==> src/rtl/ascii_msg_pkg.sv <==
// Shared types and constant message ROM for the ASCII message streamer.
// Holds the FSM state enum, ROM image and per-message start addresses.
package ascii_msg_pkg;

  localparam int BYTE_W     = 8;
  localparam int ROM_MSGS   = 4;
  localparam int ROM_BYTES  = 64;
  localparam int ROM_ADDR_W = $clog2(ROM_BYTES);

  localparam logic [BYTE_W-1:0] ASCII_NUL = 8'h00;

  typedef enum logic [2:0] {
    IDLE,
    FETCH,
    PACE,
    PRESENT,
    CSUM,
    DONE
  } state_t;

  // Messages packed back to back, each NUL-terminated, tail zero-filled.
  localparam logic [0:ROM_BYTES-1][BYTE_W-1:0] ROM = {
    "Tajumulco", ASCII_NUL,
    "Tacana",    ASCII_NUL,
    "Fuego",     ASCII_NUL,
    ASCII_NUL,
    {40{ASCII_NUL}}
  };

  localparam logic [0:ROM_MSGS-1][ROM_ADDR_W-1:0] MSG_BASE = {
    6'd0, 6'd10, 6'd17, 6'd23
  };

endpackage

==> src/rtl/ascii_msg_streamer_msg_rom.sv <==
// Synchronous-read constant message ROM, one cycle read latency.
// Contents come from ascii_msg_pkg::ROM.
module msg_rom
  import ascii_msg_pkg::*;
#(
  parameter int ADDR_W = ROM_ADDR_W,
  parameter int DATA_W = BYTE_W
) (
  input  logic              clk,
  input  logic [ADDR_W-1:0] addr,
  output logic [DATA_W-1:0] data
);

  // Registered read of the addressed byte.
  always_ff @(posedge clk) begin
    data <= DATA_W'(ROM[addr]);
  end

endmodule

==> src/rtl/ascii_msg_streamer.sv <==
// Multi-message ASCII streamer over a valid/ready byte stream with pacing.
// Optional MSG_CHECKSUM_EN appends an XOR checksum byte to one-shot messages.
module ascii_msg_streamer
  import ascii_msg_pkg::*;
#(
  parameter int DATA_W    = 8,
  parameter int MSG_COUNT = ROM_MSGS,
  parameter int ROM_DEPTH = ROM_BYTES,
  parameter int PACE_W    = 16
) (
  input  logic                         clk,
  input  logic                         rst,
  input  logic                         start,
  input  logic [$clog2(MSG_COUNT)-1:0] msg_sel,
  input  logic                         loop_en,
  input  logic [PACE_W-1:0]            pace_div,
  output logic [DATA_W-1:0]            out_data,
  output logic                         out_valid,
  input  logic                         out_ready,
  output logic                         busy,
  output logic                         done
);

  localparam int ADDR_W = $clog2(ROM_DEPTH);

  state_t state, state_nx;

  logic [ADDR_W-1:0] addr;
  logic [ADDR_W-1:0] base;
  logic [PACE_W-1:0] pace_q;
  logic [PACE_W-1:0] cnt;
  logic [DATA_W-1:0] rom_q;
  logic              sel_ok;
  logic              is_nul;
  logic              pace_hit;
`ifdef MSG_CHECKSUM_EN
  logic [DATA_W-1:0] acc;
`endif

  assign sel_ok   = 32'(msg_sel) < MSG_COUNT;
  assign is_nul   = rom_q == DATA_W'(ASCII_NUL);
  assign pace_hit = cnt == pace_q;

  msg_rom #(
    .ADDR_W(ADDR_W),
    .DATA_W(DATA_W)
  ) u_rom (
    .clk (clk),
    .addr(addr),
    .data(rom_q)
  );

  // State register.
  always_ff @(posedge clk or posedge rst) begin
    if (rst) state <= IDLE;
    else     state <= state_nx;
  end

  // Next-state and status outputs; rom_q is valid while in PACE.
  always_comb begin
    state_nx  = state;
    busy      = state != IDLE;
    out_valid = (state == PRESENT) || (state == CSUM);
    done      = state == DONE;
    unique case (state)
      IDLE:
        if (start && sel_ok) state_nx = FETCH;
      FETCH:
        state_nx = PACE;
      PACE:
        if (is_nul) begin
          if (loop_en) begin
            state_nx = FETCH;
          end else begin
`ifdef MSG_CHECKSUM_EN
            if (pace_hit) state_nx = CSUM;
`else
            state_nx = DONE;
`endif
          end
        end else if (pace_hit) begin
          state_nx = PRESENT;
        end
      PRESENT:
        if (out_ready) state_nx = FETCH;
      CSUM:
        if (out_ready) state_nx = DONE;
      DONE:
        state_nx = IDLE;
      default:
        state_nx = IDLE;
    endcase
  end

  // Address, pace counter, output byte and checksum datapath.
  always_ff @(posedge clk or posedge rst) begin
    if (rst) begin
      addr     <= '0;
      base     <= '0;
      pace_q   <= '0;
      cnt      <= '0;
      out_data <= '0;
`ifdef MSG_CHECKSUM_EN
      acc      <= '0;
`endif
    end else begin
      unique case (state)
        IDLE: begin
          cnt <= '0;
          if (start && sel_ok) begin
            base   <= ADDR_W'(MSG_BASE[msg_sel]);
            addr   <= ADDR_W'(MSG_BASE[msg_sel]);
            pace_q <= pace_div;
`ifdef MSG_CHECKSUM_EN
            acc    <= '0;
`endif
          end
        end
        PACE: begin
          cnt <= cnt + PACE_W'(1);
          if (is_nul && loop_en) begin
            addr <= base;
            cnt  <= '0;
`ifdef MSG_CHECKSUM_EN
            acc  <= '0;
`endif
          end else if (pace_hit) begin
            cnt <= '0;
`ifdef MSG_CHECKSUM_EN
            out_data <= is_nul ? acc : rom_q;
`else
            if (!is_nul) out_data <= rom_q;
`endif
          end
        end
        PRESENT: begin
          cnt <= '0;
          if (out_ready) begin
            addr <= addr + ADDR_W'(1);
`ifdef MSG_CHECKSUM_EN
            acc  <= acc ^ out_data;
`endif
          end
        end
        default: cnt <= '0;
      endcase
    end
  end

endmodule

==> config.mk <==
export PLATFORM = ihp-sg13g2
export DESIGN_NAME = ascii_msg_streamer
export DESIGN_NICKNAME = d
export VERILOG_FILES = /design/src/rtl/ascii_msg_pkg.sv /design/src/rtl/ascii_msg_streamer_msg_rom.sv /design/src/rtl/ascii_msg_streamer.sv
export SDC_FILE = /design/constraint.sdc
export NUM_CORES = 1
export LEC_CHECK = 0
export ABC_CLOCK_PERIOD_IN_PS = 2400
export BUFFER_PORTS_ARGS = -buffer_cell sg13g2_buf_2
export CORE_UTILIZATION = 60
export CTS_BUF_LIST = sg13g2_buf_4 sg13g2_buf_8 sg13g2_buf_16
export DETAILED_ROUTE_END_ITERATION = 10
export PLACE_DENSITY = 0.83
export REMOVE_ABC_BUFFERS = 1
export SETUP_SLACK_MARGIN = 0.4
export SYNTH_ARGS = -nofsm -noshare
export SYNTH_HDL_FRONTEND = slang
export SYNTH_HIERARCHICAL = 1
export SYNTH_SLANG_ARGS = --single-unit
==> constraint.sdc <==
create_clock -name clk -period 2.4 [get_ports clk]
set_clock_uncertainty 0.2 [all_clocks]
set_input_delay 0.12 -clock clk [delete_from_list [all_inputs] [get_ports clk]]
set_output_delay 0.12 -clock clk [all_outputs]
set_load 0.05 [all_outputs]
== Word level (Yosys, flattened, before mapping) ==
Memories as Yosys holds them, arrays and structs flattened. A register that Yosys moved wholly into a read port is not among the register bits.
Index checks and enable logic that the tools add are counted.
Widths: inputs -> output; s select.
Storage, ports and cells
  flip-flop bits (word level): 55
  latch bits: 0
  bits in writable memories: 0
  bits in read-only memories: 512
  input port bits: 23
  output and inout bits: 11
  logic and storage cells: 52
  memories: 1
Cells by class
  add/sub/neg operators: 2
  $mul: 0
  divide/modulo/power cells: 0
  order comparisons: 1
  eq/ne operators: 11
  shift-type cells: 0
  mux-type cells: 17
  bitwise logic cells: 4
  reductions and logical operators: 10
Memory list
  (no name shown): depth 64, width 8, read ports 1, clocked after memory_dff 1, wr ports 0, line ascii_msg_streamer_msg_rom.sv:16  | data <= DATA_W'(ROM[addr]);
Operators with widths (count)
  $mux 16: 3
  $mux 6: 5
  $mux 3: 6
  $pmux 6 s3: 1
  $add 16x1->16 const B: 1
  $eq 16x16->1: 1
  $pmux 3 s5: 1
  $bmux 6 s2: 1
  $reduce_and 4->1: 3
  $logic_not 8->1: 1
  $ne 2x2->1 const B: 4
  $not 6->7: 1
  $add 6x1->6 const B: 1
  $eq 3x2->1 const B: 2
  $eq 3x3->1 const B: 2
  $reduce_bool 3->1: 2
  $eq 3x1->1 const B: 1
  $ge 3x3->1 const B: 1
  $logic_not 3->1: 1
  $ne 3x3->1 const B: 1
  $not 2->3: 1
  $not 1->1: 2
  $reduce_and 2->1: 1
  $logic_and 1x1->1: 1
  $logic_or 1x1->1: 1

== Logic depth before layout (Yosys ltp) ==
Gate-level depths: netlist of the first run.
  word-level depth: 6
  gate-level depth with buffers: 7
  depth with buffers taken out: 5

== Modules after synthesis ==
Netlist of the first run, hierarchy kept.
By module, submodules not included
  ascii_msg_streamer: times used 1, cells each 243, area each 4715.6 um^2, sequential area each 2596.4 um^2
  msg_rom: times used 1, cells each 67, area each 934.4 um^2, sequential area each 342.9 um^2

== Worst setup path before layout of the first run ==
OpenSTA, ideal clock, no wires.
  path kind: register to register
  start: reg cnt[0]
  end: reg out_data[0]
  library setup time: 0.123 ns
  arrival time: 1.255 ns
  required time: 2.077 ns
  path slack: 0.821 ns
  cell stages (with the launch flop): 6
  path buffers: 0
  period minus slack after synthesis: 1.579 ns
  cell sequence: dfrbpq_1 -> xor2_1 -> nor4_2 -> nand4_1 -> nor4_2 -> mux2_1
Between the ends
  cells in the longest elaborated chain, start to end: 2
Ends and longest elaborated chain
  start, declared: line ascii_msg_streamer.sv:31  | logic [PACE_W-1:0] cnt;
  start signal, assigned: line ascii_msg_streamer.sv:120  | cnt <= cnt + PACE_W'(1);
  $eq 16x16->1: line ascii_msg_streamer.sv:42  | assign pace_hit = cnt == pace_q;
  $reduce_and 4->1 (no line)
  end signal, assigned: line ascii_msg_streamer.sv:132  | if (!is_nul) out_data <= rom_q;
  end, declared: line ascii_msg_streamer.sv:17  | output logic [DATA_W-1:0] out_data,
No other way between the ends.
A chain may end at the register's enable or synchronous reset.

== Final worst setup path of the first run ==
  start: reg cnt[2]
  end: reg out_data[1]
The elaborated chain is that of the path after synthesis.

==> results of run 1 <==
==> registers in the layout, indices dropped and copies added, names as in the netlist <==
signal,cells
addr,6
base,4
cnt,16
out_data,8
pace_q,16
state,3
u_rom/data,7
==> per-stage QoR <==
stage	cells	hold WS, ns	cell area (um^2)	worst slack [ns]
CTS	407	0.00969	7250	0.539
global placement	360	0.0765	6070	0.671
floorplan	301	0.0295	5580	0.777
global route	411	0.0100	7320	0.442
finish	411	0.0302	7320	0.508
detailed placement	360	0.0849	6070	0.584
==> tightest hold or removal path: stages <==
cell           delay [ns]
dlygate4sd3_1        0.34
buf_2                0.07
mux2_1               0.08
==> cell type report <==
type,instances,area share (%)
sequential,60,40.2
multi-input combinational,222,34.4
timing repair buffer,89,13.4
clock buffer,17,10.1
inverter,11,0.818
tie,8,0.793
clock inverter,4,0.298
==> routing by layer <==
metal	vias up	GRT usage, %
Metal1	1312	-
Metal2	1176	23.7
Metal3	84	11.6
Metal4	2	0
Metal5	-	0
==> cell families (layout without fill, tap and decap cells) <==
group	after synthesis	after routing	share of synthesized area, %
mux	29	29	9.31
xor+xnor	33	33	8.48
buf+inv	26	121	3.12
compound gates	46	46	8.06
flops	60	60	52.0
other cells	2	8	0.257
simple gates	114	114	18.8
==> layout by cell type, fill, tap and decap left out, types with 3 or more instances in the layout <==
cell,count
a221oi_1,5
nor2_1,28
nand3_1,13
buf_16,16
and2_1,4
nand2_1,20
inv_1,15
xnor2_1,6
dfrbpq_1,60
or2_1,3
buf_2,33
o21ai_1,21
a21oi_1,16
dlygate4sd3_1,30
xor2_1,27
nor4_2,5
tiehi,7
nand2b_1,10
nand4_1,7
nor3_1,7
mux2_1,29
nand3b_1,4
buf_1,26
nor2b_1,6
nor4_1,3
==> power by group through the flow <==
| stage | clock [uW] | combinational [uW] | sequential [uW] |
|---|---|---|---|
| 2_1_floorplan | 0 | 702 | 1940 |
| 3_3_place_gp | 0 | 946 | 1920 |
| 3_5_place_dp | 0 | 987 | 1930 |
| 4_1_cts | 1400 | 1070 | 1920 |
| 5_1_grt | 1460 | 1200 | 1950 |
| 6_report | 1390 | 1100 | 1920 |
==> path summary, 6_finish.rpt <==
path | slack (ns) | endpoint | depth (start not counted) | from
max | 0.51 | out_data[1] | 5 | cnt[2]
min | 0.03 | pace_q[1] | 3 | pace_div[1]
max in group asynchronous | 1.28 | cnt[10] | 5 | rst
min in group asynchronous | 0.21 | cnt[1] | 3 | rst
min reg2reg | 0.11 | out_data[6] | 1 | u_rom/data[6]
max reg2reg | 0.51 | out_data[1] | 5 | cnt[2]
==> results.cfg, run 1 <==
[place]
hpwl_um = 6550
gp_congestion = 0.483
portBuffers = 33

[pwr]
cellLeakagePower_uw = 0.185
power.switching_uw = 1110
seq_power_share_pct = 43.6
swShare_pct = 25.2
comb_power_share_pct = 25.0
peakVddDrop_uv = 3800
power.density_nw_per_um2 = 602
total_power_uw = 4410
clkPwrFrac_pct = 31.5
internal_power_uw = 3300

[timing]
finalSetupViolCount = 0
rsz0062_at_grt = false
setup_tns_ns = 0
clock.fmax_ghz = 0.528
period_needed_ns = 1.89
fin_crit_sh_pct = 78.8
slew_headroom_pct = 81.4
drv_fanout = 1
hold_violations = 0
drv_slew = 0
worst_pin_slew_ns = 0.467

[critical_path]
worst_path_max_delay_cell = nor4_2
critPathTopFamily = simple AND/OR/NAND/NOR gates
crit_path_end_kind = register
critPathBufInv = 0
start_kind = register
critPathKind = register to register
cpPeakStageDelay_ns = 0.47
path_common_cell = nor4_2
crit_chain = xor2_1 > nor4_2 > nand4_1 > nor4_2 > mux2_1
worst_ep_required_time_ns = 2.53
worstPathMaxFanout = 8
cp.arrival_ns = 2.03

[floorplan]
coreArea_um2 = 9120
die_y_um = 132
fp.dieW_um = 132
taps = 0
die-area_um2 = 17400
initial_core_util_pct = 62.0
rows = 25
io_pins = 34

[drt]
ant_nets = 0
via_count = 2574
metal4WireLength_um = 328
avgViaCountPerCell = 6.26
drtIter0Drc = 245
wl_metal3_um = 4100
drc = 0
wirelength_um = 10500
dr.pass1.iters = 4
wl_metal2_um = 6050
highest_layer = Metal5
wire_per_inst_um = 25.5

[final_layout]
nets = 432
antenna_cells = 0
layout-drive-gt1-share_pct = 13.9
fillCellCount = 303
fin_util_pct = 80.3
multiInputGateArea_um2 = 2520
area_growth_pct = 29.5
seq_area_um2 = 2940

[clocking]
htree_levels = 4
root_buffer = buf_4
cts_setup_buffers = 0
postCtsHoldBufs = 26
clk_pin_slew_ns = 0.03
cts_tree = built
cts_buffers = 17
ctsResizeCount = 0
cts_buffer_depth = 2
cts_sinks = 60
clock_latency_ns = 0.46

[yosys]
synth.distinct_cells = 29
synth_top_area_share_pct = 52.0
ys_top_cells_by_area = dfrbpq_1 (52%), mux2_1 (9.3%), xor2_1 (6.9%)
synth_area_leader_cell = dfrbpq_1
synthFlopType = dfrbpq_1
synth_cells = 310
yosysMostFrequentCell = dfrbpq_1
ys_seq_area_share_pct = 52.0
syn_area_um2 = 5650
yosysWarningCount = 4
ys_top_cells_by_count = dfrbpq_1 (60), mux2_1 (29), nor2_1 (28), xor2_1 (27), o21ai_1 (21)
synth-seq-cells = 60
avgSynthCellArea_um2 = 18.2

[outcome]
failed_checks = max-fanout violations
status = finished with violations

[grt]
grt_max_degree = 17
grt_antenna_before_repair = 0
grt_pass1_wl_um = 16300
grt_overflow = 0
grt_pass1_vias = 2543
grt_util_all_layers_pct = 8.44

[run]
maxCapViolCount = 0

[hold_path]
min_path_type = input pin to register
(Power assumes the default switching activity.)
==> run 2, diff against run 1 <==
--- a/config.mk
+++ b/config.mk
@@ -5,12 +5,13 @@
 export SDC_FILE = /design/constraint.sdc
 export NUM_CORES = 1
 export LEC_CHECK = 0
-export ABC_CLOCK_PERIOD_IN_PS = 2400
+export ABC_AREA = 1
+export ABC_CLOCK_PERIOD_IN_PS = 1690
 export BUFFER_PORTS_ARGS = -buffer_cell sg13g2_buf_2
-export CORE_UTILIZATION = 60
+export CORE_UTILIZATION = 53
 export CTS_BUF_LIST = sg13g2_buf_4 sg13g2_buf_8 sg13g2_buf_16
 export DETAILED_ROUTE_END_ITERATION = 10
-export PLACE_DENSITY = 0.83
+export PLACE_DENSITY = 0.78
 export REMOVE_ABC_BUFFERS = 1
 export SETUP_SLACK_MARGIN = 0.4
 export SYNTH_ARGS = -nofsm -noshare
==> constraint.sdc (replaced) <==
create_clock -name clk -period 1.69 [get_ports clk]
set_clock_uncertainty 0.2 [all_clocks]
set_input_delay 0.0845 -clock clk [delete_from_list [all_inputs] [get_ports clk]]
set_output_delay 0.0845 -clock clk [all_outputs]
set_load 0.05 [all_outputs]
==> results.cfg, run 2 <==
[yosys]
ys_top_cells_by_count = dfrbpq_1 (60), inv_1 (45), nor2_1 (41), nand2_1 (38), nor3_1 (21)
ys_seq_area_share_pct = 53.6
synthFlopType = dfrbpq_1
synth_simple_gate_area_share_pct = 21.8
synth_compound_area_share_pct = 7.60
synth-seq-cells = 60
synth_area_leader_cell = dfrbpq_1
synth_top_area_share_pct = 53.6
synth.distinct_cells = 30
synth_xor_area_share_pct = 4.50
yosysWarningCount = 4
synth_mux_area_share_pct = 6.28
avgSynthCellArea_um2 = 16.4
ys_top_cells_by_area = dfrbpq_1 (54%), mux2_1 (6.3%), nor2_1 (5.4%)
syn_area_um2 = 5490
synth_cells = 335
synth_comb_area_leader = simple AND/OR/NAND/NOR gates
yosysMostFrequentCell = dfrbpq_1

[drt]
drc = 0
avgViaCountPerCell = 6.34
wire_per_inst_um = 30.5
wirelength_um = 16000
ant_nets = 0
dr.pass1.iters = 4
drtIter0Drc = 434
via_count = 3316

[timing]
drv_fanout = 1
drv_slew = 0
period_needed_ns = 1.75
finalSetupViolCount = 2
rsz0062_at_grt = true
clock.fmax_ghz = 0.572
setup_ws_ns = -0.0575
slew_headroom_pct = 86.9
fin_crit_sh_pct = 103
hold_violations = 0
worst_pin_slew_ns = 0.329

[place]
placed_cells = 395
hpwl_um = 6720
placed_cell_area_um2 = 5990
portBuffers = 33
dp_worst_setup_slack_ns = 0.0256
gp_congestion = 0.500

[final_layout]
finalNonFillerCells = 523
design_area_um2 = 8630
fin_util_pct = 86.7
area_growth_pct = 57.4
layout_commonest_cell = buf_1
nets = 544
antenna_cells = 0
final_cell_mix = buf_1 (53), buf_2 (50), dfrbpq_1 (44)
layout-drive-gt1-share_pct = 36.5
reg_top3 = cnt x16, pace_q x16, out_data x8

[floorplan]
coreArea_um2 = 9950
taps = 0
rows = 26
io_pins = 34
die_y_um = 137
initial_core_util_pct = 55.1
fp.dieW_um = 137
die-area_um2 = 18700

[clocking]
cts_buffers = 17
cts_sinks = 60
cts_buffer_depth = 2
cts_tree = built
clock_latency_ns = 0.46
htree_levels = 4
root_buffer = buf_4
clk_pin_slew_ns = 0.04

[grt]
grt_max_degree = 17
grt_util_all_layers_pct = 9.80
grt_pass1_wl_um = 19900
grt_antenna_before_repair = 0
grt_overflow = 0
grt_pass1_vias = 2946

[pwr]
internal_power_uw = 4990
total_power_uw = 6880
clkPwrFrac_pct = 29.1
cellLeakagePower_uw = 0.191
seq_power_share_pct = 40.2
power.density_nw_per_um2 = 797
comb_power_share_pct = 30.7
swShare_pct = 27.5
power.switching_uw = 1890
peakVddDrop_uv = 10600

[hold_path]
min_path_type = input pin to register
hold_depth = 4

[critical_path]
start_kind = register
startpoint = cnt[0]
cp-endpoint = cnt[3]
rr_endpoint = cnt[3]
cp.arrival_ns = 1.87
worst-r2r-setup-slack_ns = -0.06
worstPathMaxFanout = 2
critPathTopFamily = buffers and inverters
cpPeakStageDelay_ns = 0.20
critPathKind = register to register
crit_chain = nand2_2 > buf_1 > buf_1 > buf_1 > buf_1 > buf_1 > buf_2 > buf_8 > buf_8 > buf_8 > buf_8 > buf_1 > buf_2 > nor2_2 > nor2_2 > nor3_2
worst_path_max_delay_cell = dfrbpq_2
reg2regPathDepth = 16
path_depth = 16
worst_ep_required_time_ns = 1.81
r2r_start = cnt[0]
critPathBufInv = 12
path_common_cell = buf_1
crit_path_end_kind = register

[outcome]
failed_checks = max-fanout violations, negative setup slack
status = finished with violations

[run]
maxCapViolCount = 0
## run 2: cell type report
cell class              instances  area, um^2
fillers                       255        1320
clock inverters                 4        21.8
repair buffers                166        2100
inverters                      49         319
flip-flops and latches         60        2970
clock buffers                  17         740
multi-input cells             219        2430
tie cells                       8        58.1
## run 2: routing by layer
metal / vias up / part of all wire (%) / wire, um / GRT usage [%]
Metal1: 1503 / - / - / -
Metal2: 1550 / 54 / 8580 / 27.2
Metal3: 261 / 33 / 5280 / 13.0
Metal4: 2 / 13 / 2070 / 0.786
Metal5: - / 0.16 / 25 / 0
## run 2: kinds of logic after synthesis
family | after synthesis
simple gates | 140
flops | 60
buf+inv | 54
compound gates | 43
mux | 19
xor+xnor | 17
other cells | 2
## run 2: power groups by stage
stage	clock network [uW]	registers [uW]	logic (uW)
floorplan	0	2670	940
detailed placement	0	2710	1220
global placement	0	2700	1190
global route	2080	2790	2250
finish	2000	2760	2110
CTS	1980	2720	1590
## run 2: stage by stage
| stage | TNS [ns] | hold slack, ns |
|---|---|---|
| CTS | 0 | 0.0187 |
| floorplan | -3.72 | 0.0138 |
| global placement | 0 | 0.0729 |
| global route | -0.416 | 0.0461 |
| detailed placement | 0 | 0.0748 |
| finish | -0.0776 | 0.0357 |
## run 2: worst min-delay path by stage
stage / startpoint / end / slack [ns]
CTS: msg_sel[1] / base[3] / 0.02
floorplan: pace_div[0] / pace_q[0] / 0.01
global route: msg_sel[0] / base[1] / 0.05
detailed placement: pace_div[10] / pace_q[10] / 0.07
finish: msg_sel[0] / base[1] / 0.04
global placement: pace_div[14] / pace_q[14] / 0.07
## run 2: repair_timing
item                                   CTS  global route
hold buffers                            38             0
pin swaps                               19            36
setup endpoints to repair               49            53
endpoints found under the hold margin   43             0
setup buffers                           44            25
resized for setup                       64            81
## run 2: worst min-delay path: cells and delay by family
family	cells	cell delay, ns
AOI/OAI and AO/OA	1	0.07
buffers and inverters	3	0.50
==> run 3, diff against run 2 <==
--- a/config.mk
+++ b/config.mk
@@ -5,7 +5,6 @@
 export SDC_FILE = /design/constraint.sdc
 export NUM_CORES = 1
 export LEC_CHECK = 0
-export ABC_AREA = 1
 export ABC_CLOCK_PERIOD_IN_PS = 1690
 export BUFFER_PORTS_ARGS = -buffer_cell sg13g2_buf_2
 export CORE_UTILIZATION = 53
==> results.cfg, run 3 (synthesis results as in run 1) <==
[floorplan]
taps = 0
coreArea_um2 = 10100
die-area_um2 = 19100
io_pins = 34
fp.dieW_um = 138
initial_core_util_pct = 56.0
rows = 26
die_y_um = 138

[outcome]
failed_checks = max-fanout violations
status = finished with violations

[critical_path]
start_kind = register
worstPathMaxFanout = 8
reg2regPathDepth = 6
worst_path_max_delay_cell = nand4_1
critPathKind = register to register
cpPeakStageDelay_ns = 0.23
crit_path_end_kind = register
crit_chain = xor2_1 > nor4_2 > nand4_1 > nor4_2 > buf_8 > mux2_1
cp.arrival_ns = 1.69
worst-r2r-setup-slack_ns = 0.13
worst_ep_required_time_ns = 1.82
path_common_cell = nor4_2

[final_layout]
antenna_cells = 0
design_area_um2 = 8140
layout-drive-gt1-share_pct = 26.9
seq_area_um2 = 2970
area_growth_pct = 44.1
fin_util_pct = 80.6
nets = 486
layout_commonest_cell = buf_1
multiInputGateArea_um2 = 2620
fillCellCount = 323
reg_top3 = cnt x16, pace_q x16, out_data x8
final_cell_mix = buf_1 (47), dfrbpq_1 (41), buf_2 (41)

[pwr]
cellLeakagePower_uw = 0.212
peakVddDrop_uv = 8480
power.density_nw_per_um2 = 825
total_power_uw = 6720

[clocking]
clk_pin_slew_ns = 0.03
cts_sinks = 60
cts_buffer_depth = 2
htree_levels = 4
cts_buffers = 17
root_buffer = buf_4
clock_latency_ns = 0.46
cts_tree = built

[drt]
wire_per_inst_um = 26.9
drc = 0
wirelength_um = 12500
ant_nets = 0
dr.pass1.iters = 4
avgViaCountPerCell = 6.19
via_count = 2880
drtIter0Drc = 276

[grt]
grt_util_all_layers_pct = 8.90
grt_antenna_before_repair = 0
grt_max_degree = 17
grt_overflow = 0
grt_pass1_wl_um = 18900
grt_pass1_vias = 2878

[timing]
rsz0062_at_grt = true
drv_slew = 0
setup_ws_ns = 0.128
fin_crit_sh_pct = 92.4
finalSetupViolCount = 0
period_needed_ns = 1.56
hold_violations = 0
drv_fanout = 1
setup_tns_ns = 0
slew_headroom_pct = 87.0
worst_pin_slew_ns = 0.327
clock.fmax_ghz = 0.640

[run]
maxCapViolCount = 0

[place]
gp_congestion = 0.469
hpwl_um = 6950
dp_worst_setup_slack_ns = 0.114
portBuffers = 33
placed_cell_area_um2 = 6140

[hold_path]
min_path_type = input pin to register
hold_depth = 3
run 3: cell types whose count changed in the layout (fill, tap and decap cells not counted), moves of 14 or more:
cell	previous run	this run
inv_1	36	13
nand2_2	16	2
nor2_1	27	12
nor3_2	18	0
xor2_1	4	27
run 3: layout make-up:
class                           instances  share of cell area, %
Clock buffer                           17                   9.09
Clock inverter                          4                  0.267
Multi-Input combinational cell        222                   32.2
Timing Repair Buffer                  143                   20.3
Inverter                               11                  0.825
Tie cell                                8                  0.713
Sequential cell                        60                   36.5
run 3: final timing paths:
check / startpoint / end
worst max-delay path: cnt[11] / out_data[4]
worst min-delay path: msg_sel[1] / base[0]
worst max register to register: cnt[11] / out_data[4]
worst min register to register: base[2] / base[2]
max in group asynchronous: rst / pace_q[10]
min in group asynchronous: rst / pace_q[1]
run 3: metal layers:
| metal | global-route usage [%] | vias to the layer above | wire, um | share of wire, % |
|---|---|---|---|---|
| Metal2 | 24.6 | 1330 | 6980 | 56 |
| Metal4 | 0.974 | 4 | 926 | 7.4 |
| Metal1 | - | 1425 | - | - |
| Metal5 | 0 | - | 30 | 0.24 |
| Metal3 | 11.8 | 121 | 4580 | 37 |
run 3: timing repair:
item | in CTS | in global routing
setup buffers | 24 | 12
endpoints found under the setup margin | 52 | 55
resized for setup | 53 | 22
pin swaps | 31 | 9
hold buffers | 40 | 0
endpoints found under the hold margin | 41 | 0
run 3: through the flow:
stage	instances	hold slack, ns
after CTS	453	0.000670
after detailed placement	368	0.0758
final	465	0.0239
after global placement	368	0.0752
after global routing	465	0.0156
after floorplan	301	-0.00599
run 3: worst max-delay path, delay by kind of cell, from the launching register on:
kind | cells | cell delay [ns]
AND/OR/NAND/NOR | 3 | 0.60
multiplexers | 1 | 0.16
XOR/XNOR | 1 | 0.14
flip-flops | 1 | 0.21
buffers and inverters | 1 | 0.13
run 3: power breakdown:
group / switching, uW / internal [uW]
clock network: 527 / 1450
registers: 227 / 2530
logic: 996 / 987
